**config.mk**
```make
export PLATFORM = asap7
export DESIGN_NAME = rv32_mem
export DESIGN_NICKNAME = d
export VERILOG_FILES = /design/src/rtl/rv32_pkg.sv /design/src/rtl/rv32_mem_align.sv /design/src/rtl/rv32_mem.sv
export SDC_FILE = /design/constraint.sdc
export NUM_CORES = 1
export LEC_CHECK = 0
export BUFFER_PORTS_ARGS = -buffer_cell BUFx2_ASAP7_75t_R
export CAP_MARGIN = 20
export CELL_PAD_IN_SITES_DETAIL_PLACEMENT = 1
export CELL_PAD_IN_SITES_GLOBAL_PLACEMENT = 2
export CORE_ASPECT_RATIO = 1.2
export CORE_UTILIZATION = 30
export CORNER = WC
export DETAILED_ROUTE_END_ITERATION = 10
export GPL_TIMING_DRIVEN = 0
export HOLD_SLACK_MARGIN = 3.0
export PLACE_DENSITY_LB_ADDON = 0.1
export SYNTH_ARGS = -nofsm -noshare
export SYNTH_HDL_FRONTEND = slang
export SYNTH_SLANG_ARGS = --single-unit
```
**constraint.sdc**
```tcl
# times in ps, capacitances in fF
create_clock -name clk -period 409 [get_ports clk]
set_input_delay 102.25 -clock clk [delete_from_list [all_inputs] [get_ports clk]]
set_output_delay 102.25 -clock clk [all_outputs]
set_load 2 [all_outputs]
```
**src/rtl/rv32_pkg.sv**
```systemverilog
`default_nettype none
// ============================================================================
//  Module   : rv32_pkg
//  Purpose  : Shared types for the RV32 memory stage: the access-width
//             encoding, the memory FSM state type and a width decode helper.
//  Ports    : none (package)
//  Revision : 1.0 - initial release
// ============================================================================
package rv32_pkg;

  // Access width as carried on mem_width_in; encoding 3 is reserved.
  typedef enum logic [1:0] {
    BYTE = 2'd0,
    HALF = 2'd1,
    WORD = 2'd2
  } width_e;

  typedef enum logic {
    IDLE = 1'b0,
    BUSY = 1'b1
  } state_e;

  // The reserved encoding behaves exactly like a word access.
  function automatic width_e decode_width(input logic [1:0] raw);
    case (raw)
      2'd0:    decode_width = BYTE;
      2'd1:    decode_width = HALF;
      default: decode_width = WORD;
    endcase
  endfunction

endpackage
`default_nettype wire

```
**src/rtl/rv32_mem_align.sv**
```systemverilog
`default_nettype none
// ============================================================================
//  Module   : rv32_mem_align
//  Purpose  : Combinational load formatter. Picks the byte or halfword lane
//             out of the bus word using the low address bits, then sign- or
//             zero-extends it to 32 bits.
//  Ports    : read_value   in  32  raw word returned by the bus
//             width        in  2   access width (width_e)
//             zero_extend  in  1   zero-extend instead of sign-extend
//             addr_lo      in  2   low address bits of the access
//             load_value   out 32  formatted writeback value
//  Revision : 1.0 - initial release
// ============================================================================
module rv32_mem_align
  import rv32_pkg::*;
(
  input  logic [31:0] read_value,
  input  width_e      width,
  input  logic        zero_extend,
  input  logic [1:0]  addr_lo,
  output logic [31:0] load_value
);

  logic [7:0]  byte_lane;
  logic [15:0] half_lane;

  always_comb begin
    byte_lane = read_value[7:0];
    case (addr_lo)
      2'd0: byte_lane = read_value[7:0];
      2'd1: byte_lane = read_value[15:8];
      2'd2: byte_lane = read_value[23:16];
      2'd3: byte_lane = read_value[31:24];
      default: byte_lane = read_value[7:0];
    endcase

    // Halfword lane ignores addr_lo[0]; a misaligned half reads its aligned pair.
    half_lane = addr_lo[1] ? read_value[31:16] : read_value[15:0];

    case (width)
      BYTE:    load_value = {{24{~zero_extend & byte_lane[7]}}, byte_lane};
      HALF:    load_value = {{16{~zero_extend & half_lane[15]}}, half_lane};
      default: load_value = read_value;
    endcase
  end

endmodule
`default_nettype wire

```
**src/rtl/rv32_mem.sv**
```systemverilog
`default_nettype none
// ============================================================================
//  Module   : rv32_mem
//  Purpose  : RV32 memory stage. Non-memory results pass through to the
//             writeback registers in one cycle; loads and stores issue a
//             single bus access and stall upstream until the bus is ready.
//  Ports    : clk, reset_n (async, active low)
//             mem_read_en_in, mem_write_en_in, mem_width_in,
//             mem_zero_extend_in, rd_in, rd_writeback_in, result_in,
//             rs2_value_in                      - execute-stage inputs
//             bus_address_out, bus_read_out, bus_write_out,
//             bus_write_mask_out, bus_write_value_out,
//             bus_read_value_in, bus_ready_in   - memory bus
//             stall_out                         - upstream hold
//             rd_out, rd_writeback_out, rd_value_out - writeback stage
//             misaligned_out (only with RV32_MEM_ALIGN_CHECK_EN)
//  Config   : RV32_MEM_ALIGN_CHECK_EN - reject misaligned half/word accesses
//             and flag them on misaligned_out.
//  Revision : 1.0 - initial release
// ============================================================================
module rv32_mem
  import rv32_pkg::*;
(
  input  logic        clk,
  input  logic        reset_n,
  input  logic        mem_read_en_in,
  input  logic        mem_write_en_in,
  input  logic [1:0]  mem_width_in,
  input  logic        mem_zero_extend_in,
  input  logic [4:0]  rd_in,
  input  logic        rd_writeback_in,
  input  logic [31:0] result_in,
  input  logic [31:0] rs2_value_in,
  output logic [31:0] bus_address_out,
  output logic        bus_read_out,
  output logic        bus_write_out,
  output logic [3:0]  bus_write_mask_out,
  output logic [31:0] bus_write_value_out,
  input  logic [31:0] bus_read_value_in,
  input  logic        bus_ready_in,
  output logic        stall_out,
  output logic [4:0]  rd_out,
  output logic        rd_writeback_out,
  output logic [31:0] rd_value_out
`ifdef RV32_MEM_ALIGN_CHECK_EN
  ,
  output logic        misaligned_out
`endif
);

  state_e      state;
  state_e      state_next;
  width_e      req_width;
  width_e      lat_width;
  logic        lat_zext;
  logic [1:0]  lat_addr_lo;
  logic        lat_wb;
  logic        mem_req;
  logic        misaligned;
  logic        accept;
  logic [3:0]  store_mask;
  logic [31:0] store_data;
  logic [31:0] load_value;

  assign req_width = decode_width(mem_width_in);
  assign mem_req   = mem_read_en_in | mem_write_en_in;

`ifdef RV32_MEM_ALIGN_CHECK_EN
  assign misaligned = mem_req &&
                      (((req_width == HALF) && result_in[0]) ||
                       ((req_width == WORD) && (result_in[1:0] != 2'b00)));
`else
  assign misaligned = 1'b0;
`endif

  assign accept    = (state == IDLE) && mem_req && !misaligned;
  assign stall_out = (state == BUSY) && !bus_ready_in;

  // Store lanes: data replicated so every enabled lane carries the value.
  always_comb begin
    store_mask = 4'b1111;
    store_data = rs2_value_in;
    case (req_width)
      BYTE: begin
        store_mask = 4'b0001 << result_in[1:0];
        store_data = {4{rs2_value_in[7:0]}};
      end
      HALF: begin
        store_mask = 4'b0011 << {result_in[1], 1'b0};
        store_data = {2{rs2_value_in[15:0]}};
      end
      default: begin
        store_mask = 4'b1111;
        store_data = rs2_value_in;
      end
    endcase
  end

  rv32_mem_align u_align (
    .read_value  (bus_read_value_in),
    .width       (lat_width),
    .zero_extend (lat_zext),
    .addr_lo     (lat_addr_lo),
    .load_value  (load_value)
  );

  always_ff @(posedge clk or negedge reset_n) begin
    if (!reset_n) state <= IDLE;
    else          state <= state_next;
  end

  always_comb begin
    state_next = state;
    case (state)
      IDLE:    if (accept) state_next = BUSY;
      BUSY:    if (bus_ready_in) state_next = IDLE;
      default: state_next = IDLE;
    endcase
  end

  always_ff @(posedge clk or negedge reset_n) begin
    if (!reset_n) begin
      bus_address_out     <= '0;
      bus_read_out        <= 1'b0;
      bus_write_out       <= 1'b0;
      bus_write_mask_out  <= '0;
      bus_write_value_out <= '0;
      rd_out              <= '0;
      rd_writeback_out    <= 1'b0;
      rd_value_out        <= '0;
      lat_width           <= BYTE;
      lat_zext            <= 1'b0;
      lat_addr_lo         <= '0;
      lat_wb              <= 1'b0;
    end else begin
      case (state)
        IDLE: begin
          if (accept) begin
            // Read wins over write; a read carries no write lanes.
            bus_address_out     <= {result_in[31:2], 2'b00};
            bus_read_out        <= mem_read_en_in;
            bus_write_out       <= mem_write_en_in & ~mem_read_en_in;
            bus_write_mask_out  <= mem_read_en_in ? 4'b0000 : store_mask;
            bus_write_value_out <= mem_read_en_in ? 32'd0 : store_data;
            rd_out              <= rd_in;
            rd_writeback_out    <= 1'b0;
            lat_width           <= req_width;
            lat_zext            <= mem_zero_extend_in;
            lat_addr_lo         <= result_in[1:0];
            lat_wb              <= rd_writeback_in;
          end else if (mem_req) begin
            // Rejected misaligned access: nothing retires.
            rd_writeback_out <= 1'b0;
          end else begin
            rd_out           <= rd_in;
            rd_writeback_out <= rd_writeback_in;
            rd_value_out     <= result_in;
          end
        end
        BUSY: begin
          rd_writeback_out <= 1'b0;
          if (bus_ready_in) begin
            bus_read_out  <= 1'b0;
            bus_write_out <= 1'b0;
            // bus_read_out still identifies the in-flight op as a load here.
            if (bus_read_out) begin
              rd_value_out     <= load_value;
              rd_writeback_out <= lat_wb;
            end
          end
        end
        default: rd_writeback_out <= 1'b0;
      endcase
    end
  end

`ifdef RV32_MEM_ALIGN_CHECK_EN
  always_ff @(posedge clk or negedge reset_n) begin
    if (!reset_n) misaligned_out <= 1'b0;
    else          misaligned_out <= (state == IDLE) && misaligned;
  end
`endif

endmodule
`default_nettype wire

```
# Word-level counts from Yosys, hierarchy flattened
# Cells that the tools add are included.
# op_classes
n_mux	28
bitwise	7
eq_ne	12
n_shift	2
reduce_logical	11
# op_table
operator	count
32-bit case mux with 2 select lines	3
32-bit two-way mux	5
8-bit case mux with 4 select lines	1
16-bit two-way mux	1
5-bit two-way mux	2
1-bit two-way mux	9
2-bit by 1-bit == test with 1-bit output, second input constant	4
2-bit zero test	4
2-bit inequality test, second input constant	4
1-bit case mux with 2 select lines	4
4-bit case mux with 2 select lines	1
2-bit AND reduction	3
2-bit == test, second input constant	2
4-bit two-way mux	1
2-bit by 1-bit inequality test with 1-bit output, second input constant	2
2-bit case mux with 2 select lines	1
4-bit AND reduction	1
1-bit by 2-bit << shifter with 4-bit output, first input constant	1
2-bit by 2-bit << shifter with 4-bit output, first input constant	1
1-bit bitwise AND	3
1-bit NOT	3
1-bit logical AND	2
1-bit zero test	1
1-bit bitwise OR	1
# totals
regBits	113
word_cells	73

# Logic depth before layout (Yosys ltp)
# Gate-level depths: netlist (run 1).
# logic_depth
depth_word	7
mapped_depth	9
mapped_depth_nobuf	5

# Modules after synthesis
# Synthesis (run 1) repeated with hierarchy kept, for this count alone.
# hier_totals
hier_cells	661
hier_area_um2	93.881
# modules_own_cells
mod	cells_each	area_per_inst_um2	n_inst
rv32_mem	571	83.135	1
rv32_mem_align	90	10.745	1

# Worst setup path after synthesis (run 1)
# No wires, ideal clock.
# synth_timing
path_type	register -> register
start	reg state
end	reg rd_value_out[14]
synth_period_minus_slack_ps	421.1
t_required_ps	376.4
n_path_buf	4
setup_time_ps	32.6
arrival_ps	388.5
path_stages_with_launch	10
setup_slack_ps	-12.1
path_cell_list	DFFASRHQNx1 > BUFx6f > OA21x2 > OR2x2 > BUFx6f > AO21x2 > BUFx6f > NAND2x1 > OA211x2 > BUFx4f
# synth_via
elab_chain_cells	4
# synth_rtl
item	line	text
start: declaration	rv32_mem.sv:51	state_e state;
start signal: assignment	rv32_mem.sv:109	else state <= state_next;
1-bit NOT (no line)	--	
1-bit logical AND	rv32_mem.sv:76	assign accept = (state == IDLE) && mem_req && !misaligned;
2-bit inequality test (no line)	--	
4-bit AND reduction (no line)	--	
end signal: assignment	rv32_mem.sv:157	rd_value_out <= result_in;
end signal: assignment	rv32_mem.sv:167	rd_value_out <= load_value;
end: declaration	rv32_mem.sv:44	output logic [31:0] rd_value_out
# Several ways; a longest one is shown, not always the timed one.
# A chain may end at the register's enable or synchronous reset.

# Worst setup path in the final report (run 1)
# layout_timing
start	reg state
end	out stall_out
# layout_via
elab_chain_cells	1
# layout_rtl
item	line	text
1-bit logical AND	rv32_mem.sv:77	assign stall_out = (state == BUSY) && !bus_ready_in;
end: declaration	rv32_mem.sv:41	output logic stall_out,
# Every way passes these cells.

==> flow_summary.ini, run 1 <==
[status]
status = finished with violations
violations = negative setup slack

[route]
viasPerCell = 6.41
wl_m3_microns = 1480
wirelength_microns = 2930
wl_per_cell_microns = 2.50
m4_length_microns = 235
drtPass1Iterations = 4
postRouteAntennaNets = 0
dr.first_iter.drc_count = 161
wl_m2_microns = 1100
vias = 7511
drc_errors = 0

[worst_setup_path]
path_max_fanout = 7
max_stage_delay_ps = 92
critical_path_class = reg -> out
cp_num_buf_inv = 2
path_delay_family = flip-flops
crit_path_start_kind = register
required_ps = 307
path_cells = BUFx6f -> NOR2x2 -> BUFx6f
crit_slowest_cell = DFFASRHQNx1
cp_common_cell = BUFx6f
critPathArrivalTime_ps = 308
cp-end-kind = primary output

[yosys]
netlist_area_sq_um = 91.2
synth-async-reset-ratio_pct = 100
synth_cell_types = 30
ys_warn_count = 1
synthCells = 656
ys_ff_latch = 113
ys_seq_area_share_pct = 47.0
syn_area_per_cell_sq_um = 0.139
ys.flop_type = DFFASRHQNx1

[cts]
path_clk_slew_ps = 22
tritoncts = built
cts_max_level = 4
root_buffer = BUFx4
clock_latency_ps = 125
cts.sinks = 113
cts_max_path_buffers = 2
cts_buffers = 17

[floorplanning]
dieWidth_microns = 17.9
initial_core_util_pct = 30.4
fp-row-count = 70
dieHeight_microns = 21.1
coreArea_sq_um = 300
pin_count = 219
die_area_sq_um = 378

[global_routing]
grt_pass1_wl_microns = 4300
gr-total-overflow = 0
grt_pass1_vias = 7351
grt_usage_pct = 9.30
grt_max_degree = 43

[placed_design]
place_ws_ps = -68.2
gp_congestion = 0.568
io_buffers = 216
hpwl_microns = 2350

[hold_path]
hold_class = in -> reg

[final_layout]
final.fill_count = 1993
regArea_sq_um = 42.8
syn_to_final_growth_pct = 35.6
insertedDiodeCount = 0
drive_above_1_share_pct = 41.1
multi_input_comb_area_sq_um = 38.3
final_util_pct = 41.2
nets = 1128

[power_and_ir_drop]
p_total_uw = 1260
p_leak_uw = 1.19
power.density_mw_per_mm2 = 10200
worst_ir_drop_vdd_uv = 3430

[sta]
setup_slack_ps = -1.45
relSlewSlack_pct = 63.8
worstMarginPinSlew_ps = 116
finalSetupViolations = 1
finalHoldViolations = 0
post-route-period-util_pct = 100
drv_slew = 0
min_period_ps = 410
rsz0062_at_grt = yes
setup_tns_ps = -1.45
fin_skew_ps = 7.36
clock.fmax_ghz = 2.44

[job]
drv_cap = 0
==> stage by stage <==
step / cells / instance area [sq um] / hold slack (ps)
5_1_grt: 1171 / 124 / 3.19
3_5_place_dp: 1128 / 117 / 83.9
4_1_cts: 1168 / 123 / 4.62
2_1_floorplan: 769 / 96.3 / 74.0
6_report: 1171 / 124 / 11.6
3_3_place_gp: 1125 / 116 / 82.8
==> per-layer routing <==
layer | share of wire (%) | global-route usage [%] | vias up
M1 | - | - | 2813
M2 | 37 | 19.4 | 4205
M3 | 51 | 19.2 | 372
M4 | 8.0 | 3.86 | 121
M5 | 3.9 | 2.97 | 0
M6 | 0 | 0 | 0
M7 | 0 | 0 | -
==> final timing paths <==
check | cells past startpoint | slack (ps) | startpoint | endpoint
max | 3 | -1 | state$_DFF_PN0_ | stall_out
min | 3 | 12 | result_in[19] | rd_value_out[19]$_DFFE_PN0P_
max reg2reg | 6 | 9 | lat_addr_lo[1]$_DFFE_PN0P_ | rd_value_out[11]$_DFFE_PN0P_
min reg2reg | 1 | 83 | rd_value_out[31]$_DFFE_PN0P_ | rd_value_out[31]$_DFFE_PN0P_
max in group asynchronous | 4 | 281 | reset_n | bus_address_out[31]$_DFFE_PN0P_
min in group asynchronous | 3 | 27 | reset_n | bus_address_out[14]$_DFFE_PN0P_
==> flip-flops by register name (all words and copies together) (netlist names) <==
| register | flops |
|---|---|
| bus_address_out | 30 |
| bus_read_out | 1 |
| lat_addr_lo | 2 |
| lat_width | 2 |
| bus_write_value_out | 32 |
| bus_write_mask_out | 4 |
| lat_zext | 1 |
| rd_out | 5 |
| rd_writeback_out | 1 |
| state | 1 |
| rd_value_out | 32 |
| lat_wb | 1 |
| bus_write_out | 1 |
==> synthesized netlist by cell type (2+ instances only) <==
master	n	area share [%]
OAI21x1	13	1.7
OR3x1	10	0.96
AO221x1	7	1.1
DFFASRHQNx1	113	47
AOI21x1	10	1.3
AOI211x1	16	3.1
OAI22x1	16	2.6
AND3x1	11	1.1
INVx1	123	5.9
AO21x1	104	10
NAND2x1	12	1.2
OA211x2	17	2.2
AND2x2	53	5.1
BUFx4f	5	0.64
AO22x1	49	7.1
AO32x1	6	0.77
BUFx6f	3	0.48
OR4x1	2	0.22
NOR2x1	4	0.38
BUFx2	45	3.6
OA21x2	14	1.6
OR2x2	11	1.1
BUFx3	5	0.48
==> logic make-up after synthesis <==
group | after synthesis | share of synthesized area (%)
buffers and inverters | 181 | 11.1
flip-flops | 113 | 47.0
other | 2 | 0.0959
AO/OA/AOI/OAI | 255 | 31.7
AND/OR/NAND/NOR | 105 | 10.2
==> worst reg2reg max path, stage delays in order (launching register included) <==
cell	delay [ps]
DFFASRHQNx1	111
AND2x2	44
AO21x1	39
AO22x1	47
BUFx6f	37
AO21x2	54
OA211x2	56
==> placed cells by master, fill, tap and decap left out, types with 3 or more instances in the layout <==
cell         count
AND2x2          53
AND3x1          11
AO21x1         102
AO21x2           3
AO221x1          7
AO22x1          49
AO32x1           6
AOI211x1        16
AOI21x1         10
BUFx10          17
BUFx2          261
BUFx3           11
BUFx4f           3
BUFx6f           8
DFFASRHQNx1    113
INVx1          121
INVx3            5
INVx4            6
NAND2x1         10
NOR2x1           4
OA211x2         17
OA21x2          14
OAI21x1         13
OAI22x1         16
OR2x2           11
OR3x1           10
TIEHIx1        113
==> final cells by class <==
class	count	share of cell area [%]
Buffer	48	3.48
Clock buffer	20	3.17
Clock inverter	12	0.802
Inverter	123	4.37
Multi-Input combinational cell	360	31.0
Sequential cell	113	34.6
Tap cell	140	3.30
Tie cell	115	4.07
Timing Repair Buffer	240	15.2
==> report_power, final <==
part	switching, uW	internal [uW]	total, uW
Sequential	44.0	351	396
Clock	118	166	284
Combinational	306	269	576
==> timing repair <==
item	CTS	global route
setup buffers	13	1
gates resized for setup	16	14
setup endpoints to repair	44	80
pin swaps	10	4
hold buffers	1	5
endpoints found under the hold margin	6	5
gates cloned	1	0
No activity file was read; power rests on OpenSTA's default activity.
==> run 2: changes to the inputs <==
- CELL_PAD_IN_SITES_DETAIL_PLACEMENT: 1 -> default
- CELL_PAD_IN_SITES_GLOBAL_PLACEMENT: 2 -> default
- CORE_UTILIZATION: 30 -> 48
- PLACE_DENSITY: default -> 0.79
- PLACE_DENSITY_LB_ADDON: 0.1 -> default
==> run 2 against run 1 <==
  * The run now ends clean
  * Wire length fell by 16%
  * First-iteration DRC count rose by 12%
  * Final cell count fell by 3.2%
  * Register-to-register slack barely moved
  * Maximum frequency rose by 1.1%
  * Sequential share of layout area rose by 0.47 points
  * Clock skew fell by 0.070 ps
  * Sequential cell count did not move
  * Via count rose by 2.2%
  * Critical endpoint unchanged
==> flow_summary.ini, run 2 (synthesis results as in run 1) <==
[sta]
rsz0062_at_grt = yes
relSlewSlack_pct = 58.6
post-route-period-util_pct = 99.2
fin_hold_ws_ps = 10.7
clock.fmax_ghz = 2.46
min_period_ps = 406
fin_skew_ps = 7.29
finalSetupViolations = 0
worstMarginPinSlew_ps = 133
finalHoldViolations = 0
drv_slew = 0
setup_slack_ps = 3.10

[status]
status = complete, no violations

[placed_design]
gp_congestion = 0.589
hpwl_microns = 1950
io_buffers = 216
place_ws_ps = -55.9
dp_cells = 1097

[final_layout]
regArea_sq_um = 42.8
reg_top3 = bus_write_value_out (32), rd_value_out (32), bus_address_out (30)
fin_cells = 1133
nets = 1120
final.fill_count = 1041
drive_above_1_share_pct = 40.8
multi_input_comb_area_sq_um = 38.3
layout_commonest_cell = BUFx2
insertedDiodeCount = 0
final_util_pct = 65.6
syn_to_final_growth_pct = 33.8
final_cell_mix = BUFx2 (255), INVx1 (120), DFFASRHQNx1 (113), TIEHIx1 (113), AO21x1 (103)

[route]
postRouteAntennaNets = 0
drtPass1Iterations = 4
dr.first_iter.drc_count = 180
wl_per_cell_microns = 2.16
drc_errors = 0
wirelength_microns = 2450
viasPerCell = 6.77
vias = 7676

[cts]
tritoncts = built
cts.sinks = 113
clock_latency_ps = 123
cts_max_level = 4
root_buffer = BUFx4
cts_max_path_buffers = 2
path_clk_slew_ps = 20
cts_buffers = 17

[floorplanning]
pin_count = 219
dieWidth_microns = 14.6
initial_core_util_pct = 49.0
coreArea_sq_um = 186
die_area_sq_um = 249
dieHeight_microns = 17.1
fp-row-count = 55

[worst_setup_path]
cp-end-kind = primary output
critPathArrivalTime_ps = 304
regToRegEndpoint = rd_value_out[26]$_DFFE_PN0P_
r2r_cells = 8
crit_path_start_kind = register
critical_path_class = reg -> out
r2r-start = state$_DFF_PN0_
required_ps = 307
rrSetupSlack_ps = 10
path_max_fanout = 6
cp-endpoint = stall_out
critPathLaunch = state$_DFF_PN0_

[job]
drv_cap = 0

[global_routing]
grt_max_degree = 44
grt_pass1_wl_microns = 3690
grt_pass1_vias = 7137
gr-total-overflow = 0
grt_usage_pct = 12.0

[power_and_ir_drop]
worst_ir_drop_vdd_uv = 3420
p_total_uw = 1260
power.density_mw_per_mm2 = 10300
p_leak_uw = 1.17

[hold_path]
hold_class = in -> reg
## run 2: cell count changes in the layout (fill, tap and decap cells not counted), sizes merged
cell  before  now
INV      135  130
BUF      308  305
## run 2: layer usage
layer | global-route usage, % | up-vias | wire [microns]
M1 | - | 2797 | -
M2 | 24.2 | 4095 | 756
M3 | 24.1 | 629 | 1150
M4 | 6.23 | 155 | 377
M5 | 4.95 | 0 | 170
M6 | 0 | 0 | 0
M7 | 0 | - | 0
## run 2: worst min path at each step
stage                                             from                         endpoint  slack (ps)  depth (start not counted)
after CTS                           mem_zero_extend_in             lat_zext$_DFFE_PN0P_           8                          2
after global routing                mem_zero_extend_in             lat_zext$_DFFE_PN0P_           4                          2
final                               mem_zero_extend_in             lat_zext$_DFFE_PN0P_          11                          2
after floorplan                                reset_n  bus_address_out[10]$_DFFE_PN0P_          74                          0
after global placement    rd_value_out[31]$_DFFE_PN0P_     rd_value_out[31]$_DFFE_PN0P_          82                          1
after detailed placement  rd_value_out[31]$_DFFE_PN0P_     rd_value_out[31]$_DFFE_PN0P_          83                          1
## run 2: critical path: stages (launching register included)
cell	delay (ps)
DFFASRHQNx1	93
BUFx6f	39
NOR2x2	21
BUFx6f	28
## run 2: area by class of cell
type / count / area share (%)
buffer: 48 / 3.44
clock buffer: 25 / 3.87
clock inverter: 7 / 0.442
inverter: 123 / 4.45
multi-input combinational: 360 / 31.4
sequential: 113 / 35.1
tap: 110 / 2.63
tie: 115 / 4.12
timing repair buffer: 232 / 14.5
## run 2: through the flow
step / instance area, sq um / TNS [ps]
3_5_place_dp: 116 / -1929
2_1_floorplan: 96.3 / -59.7
6_report: 122 / 0
3_3_place_gp: 115 / -5698
5_1_grt: 122 / -11.2
4_1_cts: 121 / -186
## run 2: power by group
| part | leakage (uW) | switching [uW] | internal [uW] |
|---|---|---|---|
| clock | 0.104 | 108 | 190 |
| combinational | 0.815 | 300 | 265 |
| sequential | 0.255 | 44.6 | 351 |
## run 2: timing repair
| item | in CTS | in global routing |
|---|---|---|
| endpoints found under the setup margin | 23 | 87 |
| resized for setup | 15 | 16 |
| hold endpoints to repair | 34 | 0 |
| pin swaps | 10 | 2 |
| setup buffers | 8 | 4 |
| gates cloned | 1 | 0 |
| hold buffers | 1 | 0 |
==> run 3: changes to the inputs <==
- GPL_ROUTABILITY_DRIVEN: default -> 0
- GPL_TIMING_DRIVEN: 0 -> default
==> run 3 against run 2 <==
  * Via count is 2.2% lower
  * Design area is 1.5% lower
  * Hold slack worse by 0.21 ps
  * Worst setup slack worse by 0.97 ps
  * First-iteration DRC count is 27% higher
  * Wire length is 4.9% lower
  * Clock skew is 1.2 ps higher
  * Core utilization is 0.97 points lower
  * Sequential share of layout area is 0.53 points higher
  * Highest routed layer unchanged
==> flow_summary.ini, run 3 (synthesis results as in run 1) <==
[final_layout]
final_cell_mix = BUFx2 (246), INVx1 (120), DFFASRHQNx1 (113), TIEHIx1 (113), AO21x1 (104)
reg_top3 = bus_write_value_out (32), rd_value_out (32), bus_address_out (30)
insertedDiodeCount = 0
fin_cells = 1118
layout_commonest_cell = BUFx2
syn_to_final_growth_pct = 31.8
final_util_pct = 64.6
nets = 1106
final_area_sq_um = 120
drive_above_1_share_pct = 39.5

[global_routing]
grt_pass1_wl_microns = 3570
grt_usage_pct = 11.5
grt_pass1_vias = 6972
grt_max_degree = 50
gr-total-overflow = 0

[worst_setup_path]
required_ps = 497
cp-end-kind = register
critical_path_class = reg -> reg
crit_path_start_kind = register
path_max_fanout = 9
r2r-start = state$_DFF_PN0_
r2r_cells = 7
critPathArrivalTime_ps = 495
rrSetupSlack_ps = 2
critPathLaunch = state$_DFF_PN0_
regToRegEndpoint = rd_value_out[11]$_DFFE_PN0P_
cp-endpoint = rd_value_out[11]$_DFFE_PN0P_

[power_and_ir_drop]
p_leak_uw = 1.14
power.density_mw_per_mm2 = 10300
combPwrFrac_pct = 44.0
cell_internal_pwr_uw = 791
worst_ir_drop_vdd_uv = 3040
seq_power_share_pct = 32.4
p_sw_uw = 443
switching_share_pct = 35.9
p_clk_share_pct = 23.6

[placed_design]
hpwl_microns = 1830
dp_cells = 1078
placed_cell_area_sq_um = 114
io_buffers = 216

[status]
status = complete, no violations

[cts]
cts_max_level = 4
tritoncts = built
cts.sinks = 113
path_clk_slew_ps = 22
clock_latency_ps = 123
cts_buffers = 17
root_buffer = BUFx4
cts_max_path_buffers = 2

[hold_path]
hold_start = rs2_value_in[0]
hold_class = in -> reg

[floorplanning]
initial_core_util_pct = 49.0
dieHeight_microns = 17.1
dieWidth_microns = 14.6
die_area_sq_um = 249
pin_count = 219
fp-row-count = 55
coreArea_sq_um = 186

[sta]
finalHoldViolations = 0
min_period_ps = 407
finalSetupViolations = 0
drv_slew = 0
setup_tns_ps = 0
relSlewSlack_pct = 46.1
rsz0062_at_grt = yes
post-route-period-util_pct = 99.5
fin_skew_ps = 8.51
worstMarginPinSlew_ps = 172
clock.fmax_ghz = 2.46

[route]
vias = 7510
viasPerCell = 6.72
drc_errors = 0
dr.first_iter.drc_count = 229
drtPass1Iterations = 4
wirelength_microns = 2330
postRouteAntennaNets = 0
wl_per_cell_microns = 2.09

[job]
drv_cap = 0
[run 3: cell type report]
class / count / area, sq um
Fill cell: 1018 / 65.8
Sequential cell: 113 / 42.8
Multi-Input combinational cell: 360 / 38.2
Timing Repair Buffer: 266 / 20.4
Inverter: 123 / 5.42
Tie cell: 115 / 5.03
Clock buffer: 24 / 4.55
Tap cell: 110 / 3.21
Clock inverter: 7 / 0.569
[run 3: worst min-delay path by stage]
stage,slack [ps],cells past startpoint,endpoint
global route,5,2,bus_write_value_out[0]$_DFFE_PN0P_
detailed placement,83,1,rd_value_out[23]$_DFFE_PN0P_
global placement,83,1,rd_value_out[26]$_DFFE_PN0P_
floorplan,74,0,bus_address_out[10]$_DFFE_PN0P_
finish,10,2,bus_write_value_out[0]$_DFFE_PN0P_
CTS,8,2,bus_write_value_out[0]$_DFFE_PN0P_
[run 3: stage by stage]
| step | total power (uW) | setup slack [ps] | hold slack [ps] |
|---|---|---|---|
| after CTS | 1230 | 1.80 | 8.32 |
| after global placement | 934 | 10.9 | 82.5 |
| after floorplan | 791 | -11.9 | 74.0 |
| final | 1240 | 2.13 | 10.5 |
| after detailed placement | 940 | 7.32 | 83.4 |
| after global routing | 1280 | -2.87 | 5.19 |
[run 3: critical path: stages (launching register included)]
cell and delay [ps]:
DFFASRHQNx1 112, BUFx6f 43, OA21x2 28, OR2x2 37, AO21x2 51, BUFx6f 39, NAND2x1 19, OA211x2 41
[run 3: repair_timing]
action / in CTS / in global routing
endpoints found under the setup margin: 1 / 10
setup buffers: 1 / 7
endpoints found under the hold margin: 14 / 0
hold buffers: 1 / 0
resized for setup: 0 / 4
[run 3: metal layers]
layer  track usage [%]  up-vias  routed length, microns
M1                   -     2768                       -
M2                24.8     3985                     750
M3                22.3      619                    1110
M4                5.28      138                     335
M5                4.51        0                     141
M6                   0        0                       0
M7                   0        -                       0
[run 3: power by group through the flow]
stage          Sequential [uW]  Combinational, uW  Clock [uW]
2_1_floorplan              394                397           0
3_3_place_gp               403                531           0
3_5_place_dp               405                535           0
4_1_cts                    400                540         293
5_1_grt                    405                573         303
6_report                   400                544         292
